**src/rtl/permutation_result_collector.sv**
```systemverilog
// Folds per-permutation results of one bot back into a single total and queues
// {total, count, sideband} in a show-ahead FIFO with valid/ready and occupancy.
module permutation_result_collector #(
    parameter int RESULT_WIDTH     = 48,
    parameter int EXTRA_DATA_WIDTH = 12,
    parameter int DEPTH_LOG2       = 4
) (
    input  logic                          clk,
    input  logic                          rst,
    input  logic                          resultValid,
    input  logic [RESULT_WIDTH-1:0]       resultIn,
    input  logic [2:0]                    selectedPermutationIn,
    input  logic [5:0]                    validPermutesIn,
    input  logic [EXTRA_DATA_WIDTH-1:0]   extraDataIn,
    output logic [RESULT_WIDTH+2:0]       totalOut,
    output logic [2:0]                    permCountOut,
    output logic [EXTRA_DATA_WIDTH-1:0]   extraDataOut,
    output logic                          outValid,
    input  logic                          outReady,
    output logic [DEPTH_LOG2:0]           fifoFullness,
    output logic                          protocolError,
    output logic                          overflowError
);
    localparam int TOTAL_WIDTH = RESULT_WIDTH + 3;
    localparam int ENTRY_WIDTH = TOTAL_WIDTH + 3 + EXTRA_DATA_WIDTH;
    localparam int DEPTH       = 1 << DEPTH_LOG2;

    typedef enum logic {
        IDLE,
        BURST
    } state_t;

    state_t                        state_q;
    logic [TOTAL_WIDTH-1:0]        acc_q;
    logic [2:0]                    count_q;
    logic [5:0]                    mask_q;
    logic [5:0]                    remaining_q;
    logic [EXTRA_DATA_WIDTH-1:0]   extra_q;
    logic                          protocol_error_q;
    logic                          overflow_error_q;

    logic [ENTRY_WIDTH-1:0]        mem_q [DEPTH];
    logic [DEPTH_LOG2-1:0]         wr_ptr_q;
    logic [DEPTH_LOG2-1:0]         rd_ptr_q;
    logic [DEPTH_LOG2:0]           fill_q;
    logic [DEPTH_LOG2:0]           fill_d;

    logic [5:0]                    perm_bit;
    logic [5:0]                    ref_mask;
    logic [5:0]                    remaining_d;
    logic                          is_first;
    logic                          beat_legal;
    logic                          burst_done;
    logic [TOTAL_WIDTH-1:0]        sum_d;
    logic [2:0]                    count_d;
    logic                          fifo_full;
    logic                          pop;
    logic                          push_ok;
    logic [ENTRY_WIDTH-1:0]        head;

    // Mask bit (5-p) flags permutation p; out-of-range p selects no bit.
    genvar gi;
    generate
        for (gi = 0; gi < 6; gi++) begin : g_perm_bit
            assign perm_bit[gi] = (selectedPermutationIn == 3'(5 - gi));
        end
    endgenerate

    // Lowest pending permutation is the highest set mask bit; 7 when none.
    function automatic logic [2:0] lowest_perm(input logic [5:0] m);
        logic [2:0] p;
        p = 3'd7;
        for (int i = 0; i < 6; i++) begin
            if (m[i]) begin
                p = 3'(5 - i);
            end
        end
        return p;
    endfunction

    always_comb begin
        is_first    = (state_q == IDLE);
        ref_mask    = is_first ? validPermutesIn : remaining_q;
        beat_legal  = (validPermutesIn != 6'd0)
                   && (selectedPermutationIn == lowest_perm(ref_mask))
                   && (is_first || ((validPermutesIn == mask_q) && (extraDataIn == extra_q)));
        remaining_d = ref_mask & ~perm_bit;
        sum_d       = (is_first ? '0 : acc_q) + TOTAL_WIDTH'(resultIn);
        count_d     = is_first ? 3'd1 : count_q + 3'd1;
        burst_done  = resultValid && beat_legal && (remaining_d == 6'd0);
    end

    always_ff @(posedge clk) begin
        if (rst) begin
            state_q          <= IDLE;
            acc_q            <= '0;
            count_q          <= '0;
            mask_q           <= '0;
            remaining_q      <= '0;
            extra_q          <= '0;
            protocol_error_q <= 1'b0;
        end else if (resultValid) begin
            if (!beat_legal) begin
                state_q          <= IDLE;
                acc_q            <= '0;
                count_q          <= '0;
                remaining_q      <= '0;
                protocol_error_q <= 1'b1;
            end else if (remaining_d == 6'd0) begin
                state_q     <= IDLE;
                acc_q       <= '0;
                count_q     <= '0;
                remaining_q <= '0;
            end else begin
                state_q     <= BURST;
                acc_q       <= sum_d;
                count_q     <= count_d;
                remaining_q <= remaining_d;
                mask_q      <= validPermutesIn;
                extra_q     <= extraDataIn;
            end
        end
    end

    // A push into a full FIFO is still accepted when the head leaves this cycle.
    always_comb begin
        fifo_full = (fill_q == (DEPTH_LOG2+1)'(DEPTH));
        pop       = (fill_q != '0) && outReady;
        push_ok   = burst_done && (!fifo_full || pop);
        fill_d    = fill_q;
        if (push_ok && !pop) begin
            fill_d = fill_q + 1'b1;
        end else if (!push_ok && pop) begin
            fill_d = fill_q - 1'b1;
        end
    end

    always_ff @(posedge clk) begin
        if (rst) begin
            wr_ptr_q         <= '0;
            rd_ptr_q         <= '0;
            fill_q           <= '0;
            overflow_error_q <= 1'b0;
        end else begin
            if (push_ok) begin
                wr_ptr_q <= wr_ptr_q + 1'b1;
            end
            if (pop) begin
                rd_ptr_q <= rd_ptr_q + 1'b1;
            end
            if (burst_done && !push_ok) begin
                overflow_error_q <= 1'b1;
            end
            fill_q <= fill_d;
        end
    end

    always_ff @(posedge clk) begin
        if (push_ok) begin
            mem_q[wr_ptr_q] <= {sum_d, count_d, extraDataIn};
        end
    end

    // Storage is never reset, so the head is masked while the FIFO is empty.
    always_comb begin
        head = (fill_q != '0) ? mem_q[rd_ptr_q] : '0;
    end

    assign totalOut      = head[ENTRY_WIDTH-1 -: TOTAL_WIDTH];
    assign permCountOut  = head[EXTRA_DATA_WIDTH +: 3];
    assign extraDataOut  = head[EXTRA_DATA_WIDTH-1:0];
    assign outValid      = (fill_q != '0);
    assign fifoFullness  = fill_q;
    assign protocolError = protocol_error_q;
    assign overflowError = overflow_error_q;

endmodule
```
**config.mk**
```make
export PLATFORM = asap7
export DESIGN_NAME = permutation_result_collector
export DESIGN_NICKNAME = d
export VERILOG_FILES = /design/src/rtl/permutation_result_collector.sv
export SDC_FILE = /design/constraint.sdc
export NUM_CORES = 1
export LEC_CHECK = 0
export BUFFER_PORTS_ARGS = -buffer_cell BUFx2_ASAP7_75t_R
export CORE_UTILIZATION = 68
export CORNER = TC
export CTS_CLUSTER_DIAMETER = 10
export DETAILED_ROUTE_END_ITERATION = 7
export GPL_ROUTABILITY_DRIVEN = 0
export PLACE_DENSITY_LB_ADDON = 0.15
export SLEW_MARGIN = 15
export SYNTH_ARGS = -nofsm -noshare
export SYNTH_HDL_FRONTEND = slang
export SYNTH_SLANG_ARGS = --single-unit
export TNS_END_PERCENT = 100
```
**constraint.sdc**
```tcl
# times in ps, capacitances in fF
create_clock -name clk -period 1480 [get_ports clk]
set_clock_uncertainty 15 [all_clocks]
set_input_delay 148 -clock clk [delete_from_list [all_inputs] [get_ports clk]]
set_output_delay 148 -clock clk [all_outputs]
set_load 1 [all_outputs]
```
### Word-level counts from Yosys, hierarchy flattened

Memory sizes are Yosys's and may differ from the RTL's. A register that Yosys moved wholly into a read port is not among the register bits.
Index checks and enable logic that the tools add are counted.
W data, S select, Z words.

| storage, ports and cells | value |
|---|---|
| bits in registers | 94 |
| memory bits (writable) | 1,056 |
| output and inout port bits | 74 |
| word-level logic and storage cells | 78 |
| memories kept | 1 |

Memory list:

| name | words | width | read ports | clocked after memory_dff | wr ports | RTL line | RTL |
|---|---|---|---|---|---|---|---|
| mem_q | 16 | 66 | 1 | 1 | 1 | 42 | `logic [ENTRY_WIDTH-1:0] mem_q [DEPTH];` |

| operators by class | value |
|---|---|
| $add $sub $neg | 6 |
| eq/ne operators | 9 |
| multiplexer cells | 24 |
| bitwise logic cells | 5 |
| reductions and logical operators | 22 |

Operator list:

| operator | number |
|---|---|
| $mux W51 | 3 |
| $mux W66 | 1 |
| $add A51 B48 Y51 | 1 |
| $mux W3 | 8 |
| $mux W6 | 3 |
| $eq A12 B12 Y1 | 1 |
| $logic_and A1 B1 Y1 | 10 |
| $mux W5 | 2 |
| $add A4 B1 Y4 const B | 2 |
| $mux W4 | 2 |
| $and A6 B6 Y6 | 1 |
| $eq A3 B2 Y1 const B | 2 |
| $eq A3 B3 Y1 const B | 2 |
| $eq A6 B6 Y1 | 1 |
| $logic_not A6 Y1 | 1 |
| $not A6 Y6 | 1 |
| $reduce_bool A6 Y1 | 1 |
| $add A5 B1 Y5 const B | 1 |
| $eq A5 B5 Y1 const B | 1 |
| $reduce_bool A5 Y1 | 1 |
| $sub A5 B1 Y5 const B | 1 |
| $mux W1 | 4 |
| $add A3 B1 Y3 const B | 1 |
| $eq A3 B1 Y1 const B | 1 |
| other kinds (9) | 14 |

### Longest topological paths before layout

Gate-level depths: netlist of run 1.

| logic depth | value |
|---|---|
| depth after elaboration | 17 |
| depth in mapped cells | 20 |

### Worst setup path after synthesis of run 1

Ideal clock, no wire load.

| timing path | value |
|---|---|
| path kind | flip-flop to flip-flop |
| from | register state_q |
| to | memory mem_q[7][55] (netlist bit) |
| library setup time | 18.0 ps |
| arrival | 626.0 ps |
| data required time | 1,447.0 ps |
| path slack | 820.9 ps |
| stages on the path, launching flop included | 20 |
| path buffers | 7 |
| cell sequence | DFFHQNx1 > BUFx6f > BUFx4f > BUFx3 > BUFx3 > BUFx2 > BUFx2 > OR2x2 > FAx1 > OR2x2 > OA211x2 > AO21x1 > AOI211x1 > OR4x1 > AO21x1 > AO21x1 > AND2x2 > XNOR2x2 > BUFx2 > OA21x2 |

| between the ends | value |
|---|---|
| word-level cells in the longest chain between the ends | 15 |
| elaborated cells between the ends (all ways) | 21 |
| those cells by class | add/sub (1); eq/ne (1); mux (10); bitwise (2); reduce/logical (7) |

Ends and longest elaborated chain:

| element | RTL line | RTL |
|---|---|---|
| start, declared | 33 | `state_t state_q;` |
| start signal, assigned | 95 | `state_q <= IDLE;` |
| start signal, assigned | 104 | `state_q <= IDLE;` |
| start signal, assigned | 110 | `state_q <= IDLE;` |
| $mux W6 | 83 | `ref_mask = is_first ? validPermutesIn : remaining_q;` |
| $mux W2 | 74 | `if (m[i]) begin` |
| $mux W3 (5 in a row) | 74 |  |
| $eq A3 B3 Y1 | 85 | `&& (selectedPermutationIn == lowest_perm(ref_mask))` |
| $logic_and A1 B1 Y1 | 85 |  |
| $logic_and A1 B1 Y1 | 86 | `&& (is_first \|\| ((validPermutesIn == mask_q) && (extraDataIn == extra_q)));` |
| $logic_and A1 B1 Y1 (2 in a row) | 90 | `burst_done = resultValid && beat_legal && (remaining_d == 6'd0);` |
| $logic_and A1 B1 Y1 | 129 | `push_ok = burst_done && (!fifo_full \|\| pop);` |
| $mux W1 | 159 | `if (push_ok) begin` |
| $mux W1 (implied by the code) | 160 | `mem_q[wr_ptr_q] <= {sum_d, count_d, extraDataIn};` |
| end, declared | 42 |  |

Parallel ways exist; a longest one is shown, timed or not.

==> impl_table.tex, run 1 <==
\begin{tabular}{lr}
\hline
Metric & Value \\
\hline
\multicolumn{2}{l}{\textbf{Outcome}} \\
Run status & complete, but fails checks \\
Violations in the final reports & max-slew violations \\
\multicolumn{2}{l}{\textbf{Synthesis}} \\
Average size of a mapped cell & 0.124 µm² \\
Register area share after synthesis & 0.379 \\
Share of async-settable or async-resettable flops after synthesis & 0 \\
Gate Count Post-Synth & just over 7k \\
Register bit count reported by yosys & approximately 1.2k \\
Syn nets & 7198 \\
Post-synthesis cell type count & between 40 and 50 \\
Top flip-flop cell by instance count after synthesis & DFFHQNx1\_ASAP7\_75t\_R \\
Count of warnings emitted by yosys & 1 \\
Summed instance area of the synthesized netlist & just under 900 µm² \\
\multicolumn{2}{l}{\textbf{STA}} \\
Headroom to the max-slew limit & -0.0949 \\
Final hold vios & 0 \\
Final Setup Violations & 0 \\
Clock period minus worst slack & just under 900 ps \\
Final period util & 0.602 \\
Setup repair after global routing missed its margin & false \\
Final TNS setup & 0 ps \\
Fmax & between 1000 and 1500 MHz \\
Pins Over Slew Limit & 96 \\
Transition time at the pin with the least slew margin & between 300 and 400 ps \\
\multicolumn{2}{l}{\textbf{Floorplanning}} \\
Placement Rows & 133 \\
Boundary pin count & 147 \\
Die footprint & $\sim$0.0015 mm² \\
Standard cell core area & about 0.0013 mm² \\
Width of the die & about 38 µm \\
Starting Density & 0.684 \\
Die Span Y & about 38 µm \\
\multicolumn{2}{l}{\textbf{Critical path}} \\
Classification of the worst setup path & register to output port \\
Arr. time, crit path & 728 ps \\
Type of element capturing the critical path & output port \\
Data required, critical path & about 1300 ps \\
Critical-path top delay cell & DFFHQNx3\_ASAP7\_75t\_R \\
Startpoint Class & register \\
Worst-path maximum fanout & 120 \\
Ordered list of cells on the worst path & BUFx6f, BUFx6f, OA211x2, OR3x1, OA211x2, OA21x2, BUFx2 \\
Slowest stage delay, CP & approximately 100 ps \\
\multicolumn{2}{l}{\textbf{Final layout}} \\
Most common library cell in the layout ignoring fill and taps & DFFHQNx1\_ASAP7\_75t\_R \\
Count of fill cells added during filler insertion & 6810 \\
Total Nets Final & 6829 \\
Final instance area & 896 µm² \\
Layout overhead on the synthesized area & 1.11\% \\
Commonest non-fill, non-tap cells in the layout & 1148 x DFFHQNx1\_ASAP7\_75t\_R, 1115 x NAND2x1\_ASAP7\_75t\_R, 1092 x OA21x2\_ASAP7\_75t\_R, 629 x AO21x1\_ASAP7\_75t\_R, 609 x OA211x2\_ASAP7\_75t\_R \\
Share of cells above drive strength 1 & 0.370 \\
ANT cells & 0 \\
\multicolumn{2}{l}{\textbf{Drt}} \\
Routed wirelength normalized by instance count & approximately 3.0 µm \\
Via Count & around 64k \\
Routed via count divided by cell count & $\sim$9 \\
DRC Markers & 0 \\
WL final & about 21000 µm \\
First drt pass iteration count & 5 \\
Residual antenna-violating net count after detailed routing & 0 \\
Initial drt markers & 1688 \\
\multicolumn{2}{l}{\textbf{Clock network}} \\
Number of cells upsized or downsized after cts & 0 \\
Hold-fix buffers, CTS & 0 \\
CTS H-Tree Depth & 3 \\
Reg clk slew, reported paths & 17 ps \\
Clk Tree Root Cell & BUFx8\_ASAP7\_75t\_R \\
Maximum buffer depth of the clock tree & 3 \\
Clk sink count & 1153 \\
Setup bufs post-CTS & 0 \\
Clock insertion delay at the later pin of the skew report & between 100 and 150 ps \\
CTS buffer count & 67 \\
TritonCTS clock tree & done \\
\multicolumn{2}{l}{\textbf{GRT}} \\
Number of global-route vias before repair & $\sim$55k \\
Wire length of the first global-routing pass & roughly 31000 µm \\
Maximum number of pins on one net before global-route repair & $\sim$170 \\
Grt ovf & 0 \\
Total global-route track usage & 0.170 \\
\multicolumn{2}{l}{\textbf{Placed design}} \\
Input/output buffers & between 100 and 150 \\
Detailed placer's ending HPWL & 12300 µm \\
Post-DP Area & roughly 870 µm² \\
\multicolumn{2}{l}{\textbf{Pwr}} \\
Static leakage power & approximately 940 nW \\
Power density of the placed cells & around 2800 mW/mm² \\
Max VDD drop & approximately 1.8 mV \\
\multicolumn{2}{l}{\textbf{Job}} \\
Total of max-cap violations & 0 \\
\multicolumn{2}{l}{\textbf{Min path}} \\
Worst min-delay path category & register to register \\
\hline
\end{tabular}
cell type report:
type,count,area [µm²],share of cell area
multi-input combinational,4738,475,0.531
tap,333,9.71,0.0108
clock buffer,102,26.3,0.0293
clock inverter,18,3.03,0.00338
inverter,573,25.2,0.0282
sequential,1153,336,0.375
timing repair buffer,221,19.9,0.0223
final timing paths:
check           startpoint             to  slack [ps]  cells past startpoint
max               register   totalOut[46]         589                      7
min          mem_q[10][39]  mem_q[10][39]          50                      2
max reg2reg        state_q   mem_q[1][10]         639                     11
min reg2reg  mem_q[10][39]  mem_q[10][39]          50                      2
worst max-delay path, delay by kind of cell (launching register included):
family	cells	cell delay, ps
AO/OA/AOI/OAI	3	151
buffers and inverters	3	165
flip-flops	1	105
AND/OR/NAND/NOR	1	31
report_power, final:
group / leakage (nW) / internal, mW / switching [mW]
Sequential: 249 / 0.941 / 0.0144
Combinational: 645 / 0.392 / 0.403
Clock: 43.3 / 0.378 / 0.342
cells in the mapped netlist, types with 35 or more instances:
library cell          number  share of area
NOR2x1_ASAP7_75t_R        99         0.0098
OAI21x1_ASAP7_75t_R       88          0.012
INVx1_ASAP7_75t_R        572          0.028
OR3x1_ASAP7_75t_R        231          0.023
NAND2x1_ASAP7_75t_R     1115           0.11
OA211x2_ASAP7_75t_R      609          0.080
OR2x2_ASAP7_75t_R         51         0.0050
AO22x1_ASAP7_75t_R        38         0.0056
AND2x2_ASAP7_75t_R       239          0.024
XOR2x2_ASAP7_75t_R        45         0.0081
OR4x1_ASAP7_75t_R         35         0.0040
AO21x1_ASAP7_75t_R       629          0.062
AND3x1_ASAP7_75t_R       150          0.015
BUFx3_ASAP7_75t_R         35         0.0035
AOI21x1_ASAP7_75t_R       43         0.0057
XNOR2x2_ASAP7_75t_R       69          0.012
BUFx2_ASAP7_75t_R        612          0.050
DFFHQNx1_ASAP7_75t_R    1153           0.38
OA21x2_ASAP7_75t_R      1092           0.13
sequential cells by signal, indices dropped and copies added, names as in the netlist, named ones only:
signal / cells
acc_q: 51
rd_ptr_q: 4
count_q: 3
protocolError: 1
overflowError: 1
mem_q: 1056
state_q: 1
mask_q: 6
remaining_q: 5
fifoFullness: 5
extra_q: 12
wr_ptr_q: 4
cells by family (layout without fill, tap and decap cells):
logic type	Yosys count	after routing	share of synthesized area
compound gates	2628	2628	0.314
simple gates	1980	1980	0.199
buf+inv	1232	914	0.0840
fa+ha+maj	14	14	0.00224
xor+xnor	116	116	0.0210
flops	1153	1153	0.379
per-layer routing:
layer,GRT usage,share of wire,routed length [µm],vias to the layer above
M3,0.348,0.49,10300,5041
M6,0,0.00057,12,0
M7,0,0,0,-
M5,0.0176,0.015,315,8
M2,0.421,0.35,7350,35600
M4,0.0413,0.15,3200,324
M1,-,-,-,23500
per-stage QoR:
| step | hold WS [ps] | setup WS (ps) | instances | utilization | power (mW) |
|---|---|---|---|---|---|
| after floorplan | 48.6 | 821 | 7123 | - | 1.59 |
| after global placement | 49.5 | 684 | 7014 | 0.668 | 1.77 |
| after detailed placement | 49.7 | 677 | 7014 | 0.668 | 1.77 |
| after CTS | 50.1 | 667 | 7134 | 0.691 | 2.46 |
| after global routing | 50.8 | 625 | 7138 | 0.692 | 2.52 |
| final | 50.0 | 589 | 7138 | 0.692 | 2.47 |
No activity file was read; power rests on OpenSTA's default activity.
==> run 2, diff against run 1 <==
- CORE_UTILIZATION: 68 -> 63
- clock period: 1480 -> 860 ps (I/O delays scaled with it)
==> run 2 against run 1 <==
The run now ends clean. Register-to-register slack worse by 530 ps. Critical path depth is 4 higher. Worst setup slack lost 480 ps. Global-route usage shrank 1.2 points. Critical path type is now register to register.
==> impl_table.tex, run 2 (same netlist as run 1, synthesis figures left out) <==
\begin{tabular}{lr}
\hline
Metric & Value \\
\hline
\multicolumn{2}{l}{\textbf{Critical path}} \\
Slack of the worst reg-to-reg path & 108 ps (was 639 ps) \\
Worst-path maximum fanout & 46 (was 120) \\
Data required, critical path & 934 ps (was 1317 ps) \\
Type of element capturing the critical path & register (was output port) \\
Classification of the worst setup path & register to register (was register to output port) \\
Arr. time, crit path & 826 ps (was 728 ps) \\
Startpoint Class & register (unchanged) \\
\multicolumn{2}{l}{\textbf{STA}} \\
Final setup slack of the worst path & 108 ps (was 589 ps) \\
Fmax & around 1300 MHz \\
Final hold vios & 0 (unchanged) \\
Clock period minus worst slack & 752 ps \\
Final period util & 0.874 \\
Transition time at the pin with the least slew margin & 293 ps (was 350 ps) \\
Final Setup Violations & 0 (unchanged) \\
Final TNS setup & 0 ps (unchanged) \\
Setup repair after global routing missed its margin & false (unchanged) \\
Pins Over Slew Limit & 0 (was 96) \\
Headroom to the max-slew limit & 0.0857 (was -0.0949) \\
\multicolumn{2}{l}{\textbf{Drt}} \\
WL final & 21300 µm (was 21100 µm) \\
Residual antenna-violating net count after detailed routing & 0 (unchanged) \\
First drt pass iteration count & 7 (was 5) \\
Routed via count divided by cell count & 8.90 (was 9.02) \\
Initial drt markers & 1549 (was 1688) \\
Via Count & 63.9k (was 64.4k) \\
DRC Markers & 0 (unchanged) \\
Routed wirelength normalized by instance count & 2.96 µm (about the same) \\
\multicolumn{2}{l}{\textbf{Clock network}} \\
TritonCTS clock tree & done (unchanged) \\
Clk Tree Root Cell & BUFx8\_ASAP7\_75t\_R (unchanged) \\
Maximum buffer depth of the clock tree & 3 (unchanged) \\
Clk sink count & 1153 (unchanged) \\
CTS buffer count & 67 (unchanged) \\
Number of cells upsized or downsized after cts & 0 (unchanged) \\
Reg clk slew, reported paths & 16 ps (was 17 ps) \\
CTS H-Tree Depth & 3 (unchanged) \\
Clock insertion delay at the later pin of the skew report & 108 ps (was 107 ps) \\
\multicolumn{2}{l}{\textbf{Final layout}} \\
Reg with most FFs & mem\_q (unchanged) \\
Commonest non-fill, non-tap cells in the layout & 1148 x DFFHQNx1\_ASAP7\_75t\_R, 1115 x NAND2x1\_ASAP7\_75t\_R, 1092 x OA21x2\_ASAP7\_75t\_R, 629 x AO21x1\_ASAP7\_75t\_R, 609 x OA211x2\_ASAP7\_75t\_R (unchanged) \\
ANT cells & 0 (unchanged) \\
Layout overhead on the synthesized area & 1.47\% (was 1.11\%) \\
Total Nets Final & 6863 (was 6829) \\
Count of fill cells added during filler insertion & 7373 (was 6810) \\
Final instance area & 899 µm² (was 896 µm²) \\
Largest registers & mem\_q x1056, acc\_q x51, extra\_q x12 (unchanged) \\
Max reg flops & 1056 (unchanged) \\
Share of cells above drive strength 1 & 0.373 (was 0.370) \\
Most common library cell in the layout ignoring fill and taps & DFFHQNx1\_ASAP7\_75t\_R (unchanged) \\
\multicolumn{2}{l}{\textbf{GRT}} \\
Number of global-route vias before repair & 54.7k (about the same) \\
Grt ovf & 0 (unchanged) \\
Maximum number of pins on one net before global-route repair & 151 (was 172) \\
M2 track utilization from global routing & 0.399 (was 0.421) \\
Grt M3 use & 0.318 (was 0.348) \\
Peak-usage layer in the global routing report & M2 (unchanged) \\
Wire length of the first global-routing pass & 31400 µm (was 31200 µm) \\
M4 routing resource usage after global routing & 0.0349 (was 0.0413) \\
Total global-route track usage & 0.158 (was 0.170) \\
\multicolumn{2}{l}{\textbf{Pwr}} \\
Power density of the placed cells & 4700 mW/mm² (was 2760 mW/mm²) \\
Total internal power & 2.93 mW (was 1.71 mW) \\
Portion of total power attributed to combinational logic & 0.321 (was 0.322) \\
Static leakage power & 944 nW (was 937 nW) \\
Max VDD drop & 2.85 mV (was 1.83 mV) \\
Sequential Power Share & 0.392 (was 0.387) \\
Switching power & 1.30 mW (was 759 µW) \\
Sw Share & 0.307 (about the same) \\
Clock network fraction of total power & 0.287 (was 0.291) \\
\multicolumn{2}{l}{\textbf{Floorplanning}} \\
Die Span Y & 39.5 µm (was 38.1 µm) \\
Starting Density & 0.635 (was 0.684) \\
Width of the die & 39.5 µm (was 38.1 µm) \\
Boundary pin count & 147 (unchanged) \\
Die footprint & 0.00156 mm² (was 0.00145 mm²) \\
Standard cell core area & 0.00140 mm² (was 0.00130 mm²) \\
Placement Rows & 138 (was 133) \\
\multicolumn{2}{l}{\textbf{Job}} \\
Total of max-cap violations & 0 (unchanged) \\
\multicolumn{2}{l}{\textbf{Min path}} \\
Worst min-delay path category & input port to register (was register to register) \\
\multicolumn{2}{l}{\textbf{Placed design}} \\
Detailed placer's ending HPWL & 12900 µm (was 12300 µm) \\
Input/output buffers & 146 (unchanged) \\
Post-DP Area & 869 µm² (was 865 µm²) \\
Worst setup timing slack at the placement stage & 151 ps (was 677 ps) \\
\multicolumn{2}{l}{\textbf{Outcome}} \\
Run status & finished clean (was complete, but fails checks) \\
\hline
\end{tabular}
run 2: cell types whose count changed in the layout (fill, tap and decap cells not counted), moves of 2 or more:
cell,change
INVx5_ASAP7_75t_R,-2
BUFx6f_ASAP7_75t_R,+12
BUFx3_ASAP7_75t_R,+14
BUFx2_ASAP7_75t_R,+13
BUFx10_ASAP7_75t_R,-2
INVx3_ASAP7_75t_R,-8
BUFx4f_ASAP7_75t_R,+2
CKINVDCx9p33_ASAP7_75t_R,+2
run 2: worst paths after layout:
check                 startpoint            end  depth (start not counted)
setup / recovery         state_q    mem_q[0][1]                         11
hold / removal    extraDataIn[9]   mem_q[13][9]                          2
setup reg to reg         state_q    mem_q[0][1]                         11
hold reg to reg    mem_q[10][61]  mem_q[10][61]                          2
run 2: what timing repair did:
item	4_1_cts	5_1_grt
setup buffers	0	0
hold buffers	6	0
endpoints found under the hold margin	6	0
run 2: power groups by stage:
| stage | Combinational, mW | Sequential [mW] | Clock [mW] |
|---|---|---|---|
| 2_1_floorplan | 1.05 | 1.69 | 0 |
| 3_3_place_gp | 1.33 | 1.71 | 0 |
| 3_5_place_dp | 1.33 | 1.71 | 0 |
| 4_1_cts | 1.34 | 1.66 | 1.21 |
| 5_1_grt | 1.40 | 1.65 | 1.25 |
| 6_report | 1.36 | 1.66 | 1.21 |
run 2: metrics by stage:
stage	std cells	hold WS [ps]	power (mW)	utilization
2_1_floorplan	7123	48.6	2.74	-
3_3_place_gp	7056	49.7	3.04	0.622
3_5_place_dp	7056	49.8	3.04	0.622
4_1_cts	7176	8.45	4.20	0.643
5_1_grt	7179	9.10	4.31	0.644
6_report	7179	17.8	4.22	0.644
run 2: final cells by class:
class / count / area, µm² / share of cell area
Tap cell: 346 / 10.1 / 0.0112
Multi-Input combinational cell: 4738 / 475 / 0.529
Timing Repair Buffer: 255 / 23.8 / 0.0265
Sequential cell: 1153 / 336 / 0.374
Inverter: 573 / 25.2 / 0.0281
Clock buffer: 106 / 26.0 / 0.0289
Clock inverter: 8 / 2.26 / 0.00251
run 2: critical path, stage by stage, from the launching register on:
cell	delay, ps
DFFHQNx3_ASAP7_75t_R	99
INVx2_ASAP7_75t_R	67
OA211x2_ASAP7_75t_R	74
OA31x2_ASAP7_75t_R	26
XNOR2x2_ASAP7_75t_R	31
AND3x1_ASAP7_75t_R	30
AND4x1_ASAP7_75t_R	77
BUFx10_ASAP7_75t_R	54
NAND2x1_ASAP7_75t_R	73
BUFx10_ASAP7_75t_R	61
NAND2x1_ASAP7_75t_R	31
OA21x2_ASAP7_75t_R	26
run 2: metal layers:
metal	wire length (µm)	vias to the layer above
M1	-	23500
M2	7820	35700
M3	10200	4450
M4	2910	266
M5	297	4
M6	15	0
M7	0	-
==> run 3, diff against run 2 <==
- CORE_UTILIZATION: 63 -> 55
==> run 3 against run 2 <==
The run now ends with max-slew violations unresolved. Non-clock buffer count fell by 3. Sequential share of layout area fell by 0.20 points. Final area rose by 0.54%. First-iteration DRC count rose by 7.2%. Core utilization fell by 7.9 points. Largest power group unchanged. Worst setup slack got worse by 15 ps. Cell count rose by 0.50%. Combinational power barely moved. Highest routed layer is now M7. Sequential power barely moved. Register-to-register slack got worse by 15 ps.
==> impl_table.tex, run 3 (same netlist as run 1, synthesis figures left out) <==
\begin{tabular}{lr}
\hline
Metric & Value \\
\hline
\multicolumn{2}{l}{\textbf{Outcome}} \\
Run status & complete, but fails checks (was finished clean) \\
Violations in the final reports & max-slew violations \\
\multicolumn{2}{l}{\textbf{Clock network}} \\
Setup bufs post-CTS & 0 (unchanged) \\
Reg clk slew, reported paths & 18 ps (was 16 ps) \\
Clk sink count & 1153 (unchanged) \\
Hold-fix buffers, CTS & 6 (unchanged) \\
Number of cells upsized or downsized after cts & 0 (unchanged) \\
TritonCTS clock tree & done (unchanged) \\
CTS H-Tree Depth & 3 (unchanged) \\
Clock insertion delay at the later pin of the skew report & 112 ps (was 108 ps) \\
CTS buffer count & 70 (was 67) \\
Clk Tree Root Cell & BUFx8\_ASAP7\_75t\_R (unchanged) \\
Maximum buffer depth of the clock tree & 3 (unchanged) \\
\multicolumn{2}{l}{\textbf{Critical path}} \\
Buf/Inv on CP & 1 (was 3) \\
Worst-path maximum fanout & 109 (was 46) \\
Type of element capturing the critical path & register (unchanged) \\
Arr. time, crit path & 846 ps (was 826 ps) \\
Critical-path top delay cell & DFFHQNx3\_ASAP7\_75t\_R (unchanged) \\
Startpoint Class & register (unchanged) \\
Ordered list of cells on the worst path & BUFx10, OR3x1, OAI21x1, AO22x1, AO21x1, AND2x2, AND3x1, AO21x1, AO21x2, AOI211x1, AO32x1 (was INVx2, OA211x2, OA31x2, XNOR2x2, AND3x1, AND4x1, BUFx10, NAND2x1, BUFx10, NAND2x1, OA21x2) \\
Classification of the worst setup path & register to register (unchanged) \\
Slowest stage delay, CP & 113 ps (was 99 ps) \\
Data required, critical path & 939 ps (was 934 ps) \\
Cell class contributing the biggest share of worst-path delay & compound AO/OA/AOI/OAI gates (was simple AND/OR/NAND/NOR gates) \\
Dominant cell type by count on the critical path & AO21x1\_ASAP7\_75t\_R \\
\multicolumn{2}{l}{\textbf{Pwr}} \\
Clock network fraction of total power & 0.304 (was 0.287) \\
Sequential Power Share & 0.380 (was 0.392) \\
Power density of the placed cells & 4800 mW/mm² (was 4700 mW/mm²) \\
Max VDD drop & 2.57 mV (was 2.85 mV) \\
Sw Share & 0.308 (was 0.307) \\
Switching power & 1.33 mW (was 1.30 mW) \\
Portion of total power attributed to combinational logic & 0.316 (was 0.321) \\
Total internal power & 3.00 mW (was 2.93 mW) \\
Static leakage power & 949 nW (was 944 nW) \\
\multicolumn{2}{l}{\textbf{Final layout}} \\
Total Nets Final & 6863 (unchanged) \\
ANT cells & 0 (unchanged) \\
Max reg flops & 1056 (unchanged) \\
Commonest non-fill, non-tap cells in the layout & 1148 x DFFHQNx1\_ASAP7\_75t\_R, 1115 x NAND2x1\_ASAP7\_75t\_R, 1092 x OA21x2\_ASAP7\_75t\_R, 629 x AO21x1\_ASAP7\_75t\_R, 609 x OA211x2\_ASAP7\_75t\_R (unchanged) \\
Count of fill cells added during filler insertion & 8517 (was 7373) \\
Layout overhead on the synthesized area & 2.03\% (was 1.47\%) \\
Most common library cell in the layout ignoring fill and taps & DFFHQNx1\_ASAP7\_75t\_R (unchanged) \\
Share of cells above drive strength 1 & 0.374 (was 0.373) \\
Largest registers & mem\_q x1056, acc\_q x51, extra\_q x12 (unchanged) \\
Reg with most FFs & mem\_q (unchanged) \\
\multicolumn{2}{l}{\textbf{STA}} \\
Transition time at the pin with the least slew margin & 376 ps (was 293 ps) \\
Headroom to the max-slew limit & -0.175 (was 0.0857) \\
Final hold vios & 0 (unchanged) \\
Setup repair after global routing missed its margin & false (unchanged) \\
Fmax & 1300 MHz (was 1330 MHz) \\
Final TNS setup & 0 ps (unchanged) \\
Final setup slack of the worst path & 92.7 ps (was 108 ps) \\
Clock period minus worst slack & 767 ps (was 752 ps) \\
Final period util & 0.892 (was 0.874) \\
Final Setup Violations & 0 (unchanged) \\
Pins Over Slew Limit & 65 (was 0) \\
\multicolumn{2}{l}{\textbf{Drt}} \\
Routed wirelength normalized by instance count & 3.13 µm (was 2.96 µm) \\
DRC Markers & 0 (unchanged) \\
Initial drt markers & 1661 (was 1549) \\
Via Count & 64.4k (was 63.9k) \\
Residual antenna-violating net count after detailed routing & 0 (unchanged) \\
WL final & 22600 µm (was 21300 µm) \\
First drt pass iteration count & 4 (was 7) \\
Routed via count divided by cell count & 8.92 (was 8.90) \\
\multicolumn{2}{l}{\textbf{GRT}} \\
Grt ovf & 0 (unchanged) \\
Total global-route track usage & 0.148 (was 0.158) \\
Maximum number of pins on one net before global-route repair & 148 (was 151) \\
Wire length of the first global-routing pass & 32800 µm (was 31400 µm) \\
Number of global-route vias before repair & 54.7k (about the same) \\
\multicolumn{2}{l}{\textbf{Placed design}} \\
Worst setup timing slack at the placement stage & 175 ps (was 151 ps) \\
Input/output buffers & 146 (unchanged) \\
Detailed placer's ending HPWL & 13100 µm (was 12900 µm) \\
\multicolumn{2}{l}{\textbf{Job}} \\
Total of max-cap violations & 0 (unchanged) \\
\multicolumn{2}{l}{\textbf{Min path}} \\
Worst min-delay path category & input port to register (unchanged) \\
\multicolumn{2}{l}{\textbf{Floorplanning}} \\
Standard cell core area & 0.00160 mm² (was 0.00140 mm²) \\
Starting Density & 0.553 (was 0.635) \\
Boundary pin count & 147 (unchanged) \\
Placement Rows & 148 (was 138) \\
Die footprint & 0.00178 mm² (was 0.00156 mm²) \\
Width of the die & 42.1 µm (was 39.5 µm) \\
Die Span Y & 42.1 µm (was 39.5 µm) \\
\hline
\end{tabular}
-- run 3: layout make-up --
class | count | area (µm²) | area share
clock buffers | 109 | 28.1 | 0.0311
clock inverters | 19 | 4.65 | 0.00514
inverters | 573 | 25.2 | 0.0279
multi-input cells | 4738 | 475 | 0.526
repair buffers | 252 | 23.5 | 0.0260
well taps | 371 | 10.8 | 0.0120
flip-flops and latches | 1153 | 336 | 0.372
-- run 3: routing by layer --
layer  GRT usage  up-vias  wire length [µm]
M6             0        2                 7
M2         0.367    36300              8610
M1             -    23500                 -
M5        0.0159       14               342
M7             0        -                 1
M4        0.0413      336              2860
M3         0.298     4238             10800
-- run 3: power by group through the flow --
| stage | Sequential [mW] | Clock (mW) | Combinational [mW] |
|---|---|---|---|
| floorplan | 1.69 | 0 | 1.05 |
| global placement | 1.70 | 0 | 1.34 |
| detailed placement | 1.70 | 0 | 1.34 |
| CTS | 1.65 | 1.32 | 1.35 |
| global route | 1.65 | 1.36 | 1.42 |
| finish | 1.65 | 1.32 | 1.37 |
-- run 3: per-stage QoR --
| step | std cells | hold slack, ps | util | cell area (µm²) | power [mW] |
|---|---|---|---|---|---|
| 6_report | 7215 | 12.6 | 0.565 | 904 | 4.34 |
| 3_5_place_dp | 7078 | 49.7 | 0.543 | 870 | 3.05 |
| 2_1_floorplan | 7123 | 48.6 | - | 886 | 2.74 |
| 4_1_cts | 7212 | 1.77 | 0.564 | 903 | 4.32 |
| 3_3_place_gp | 7078 | 49.6 | 0.543 | 870 | 3.05 |
| 5_1_grt | 7215 | 2.40 | 0.565 | 904 | 4.43 |
-- run 3: final timing paths --
kind	from	to	slack, ps	depth (start not counted)
max reg2reg	state_q	acc_q[50]	93	11
min reg2reg	rd_ptr_q[2]	register	47	2
min	extraDataIn[1]	mem_q[4][1]	13	2
max	state_q	acc_q[50]	93	11
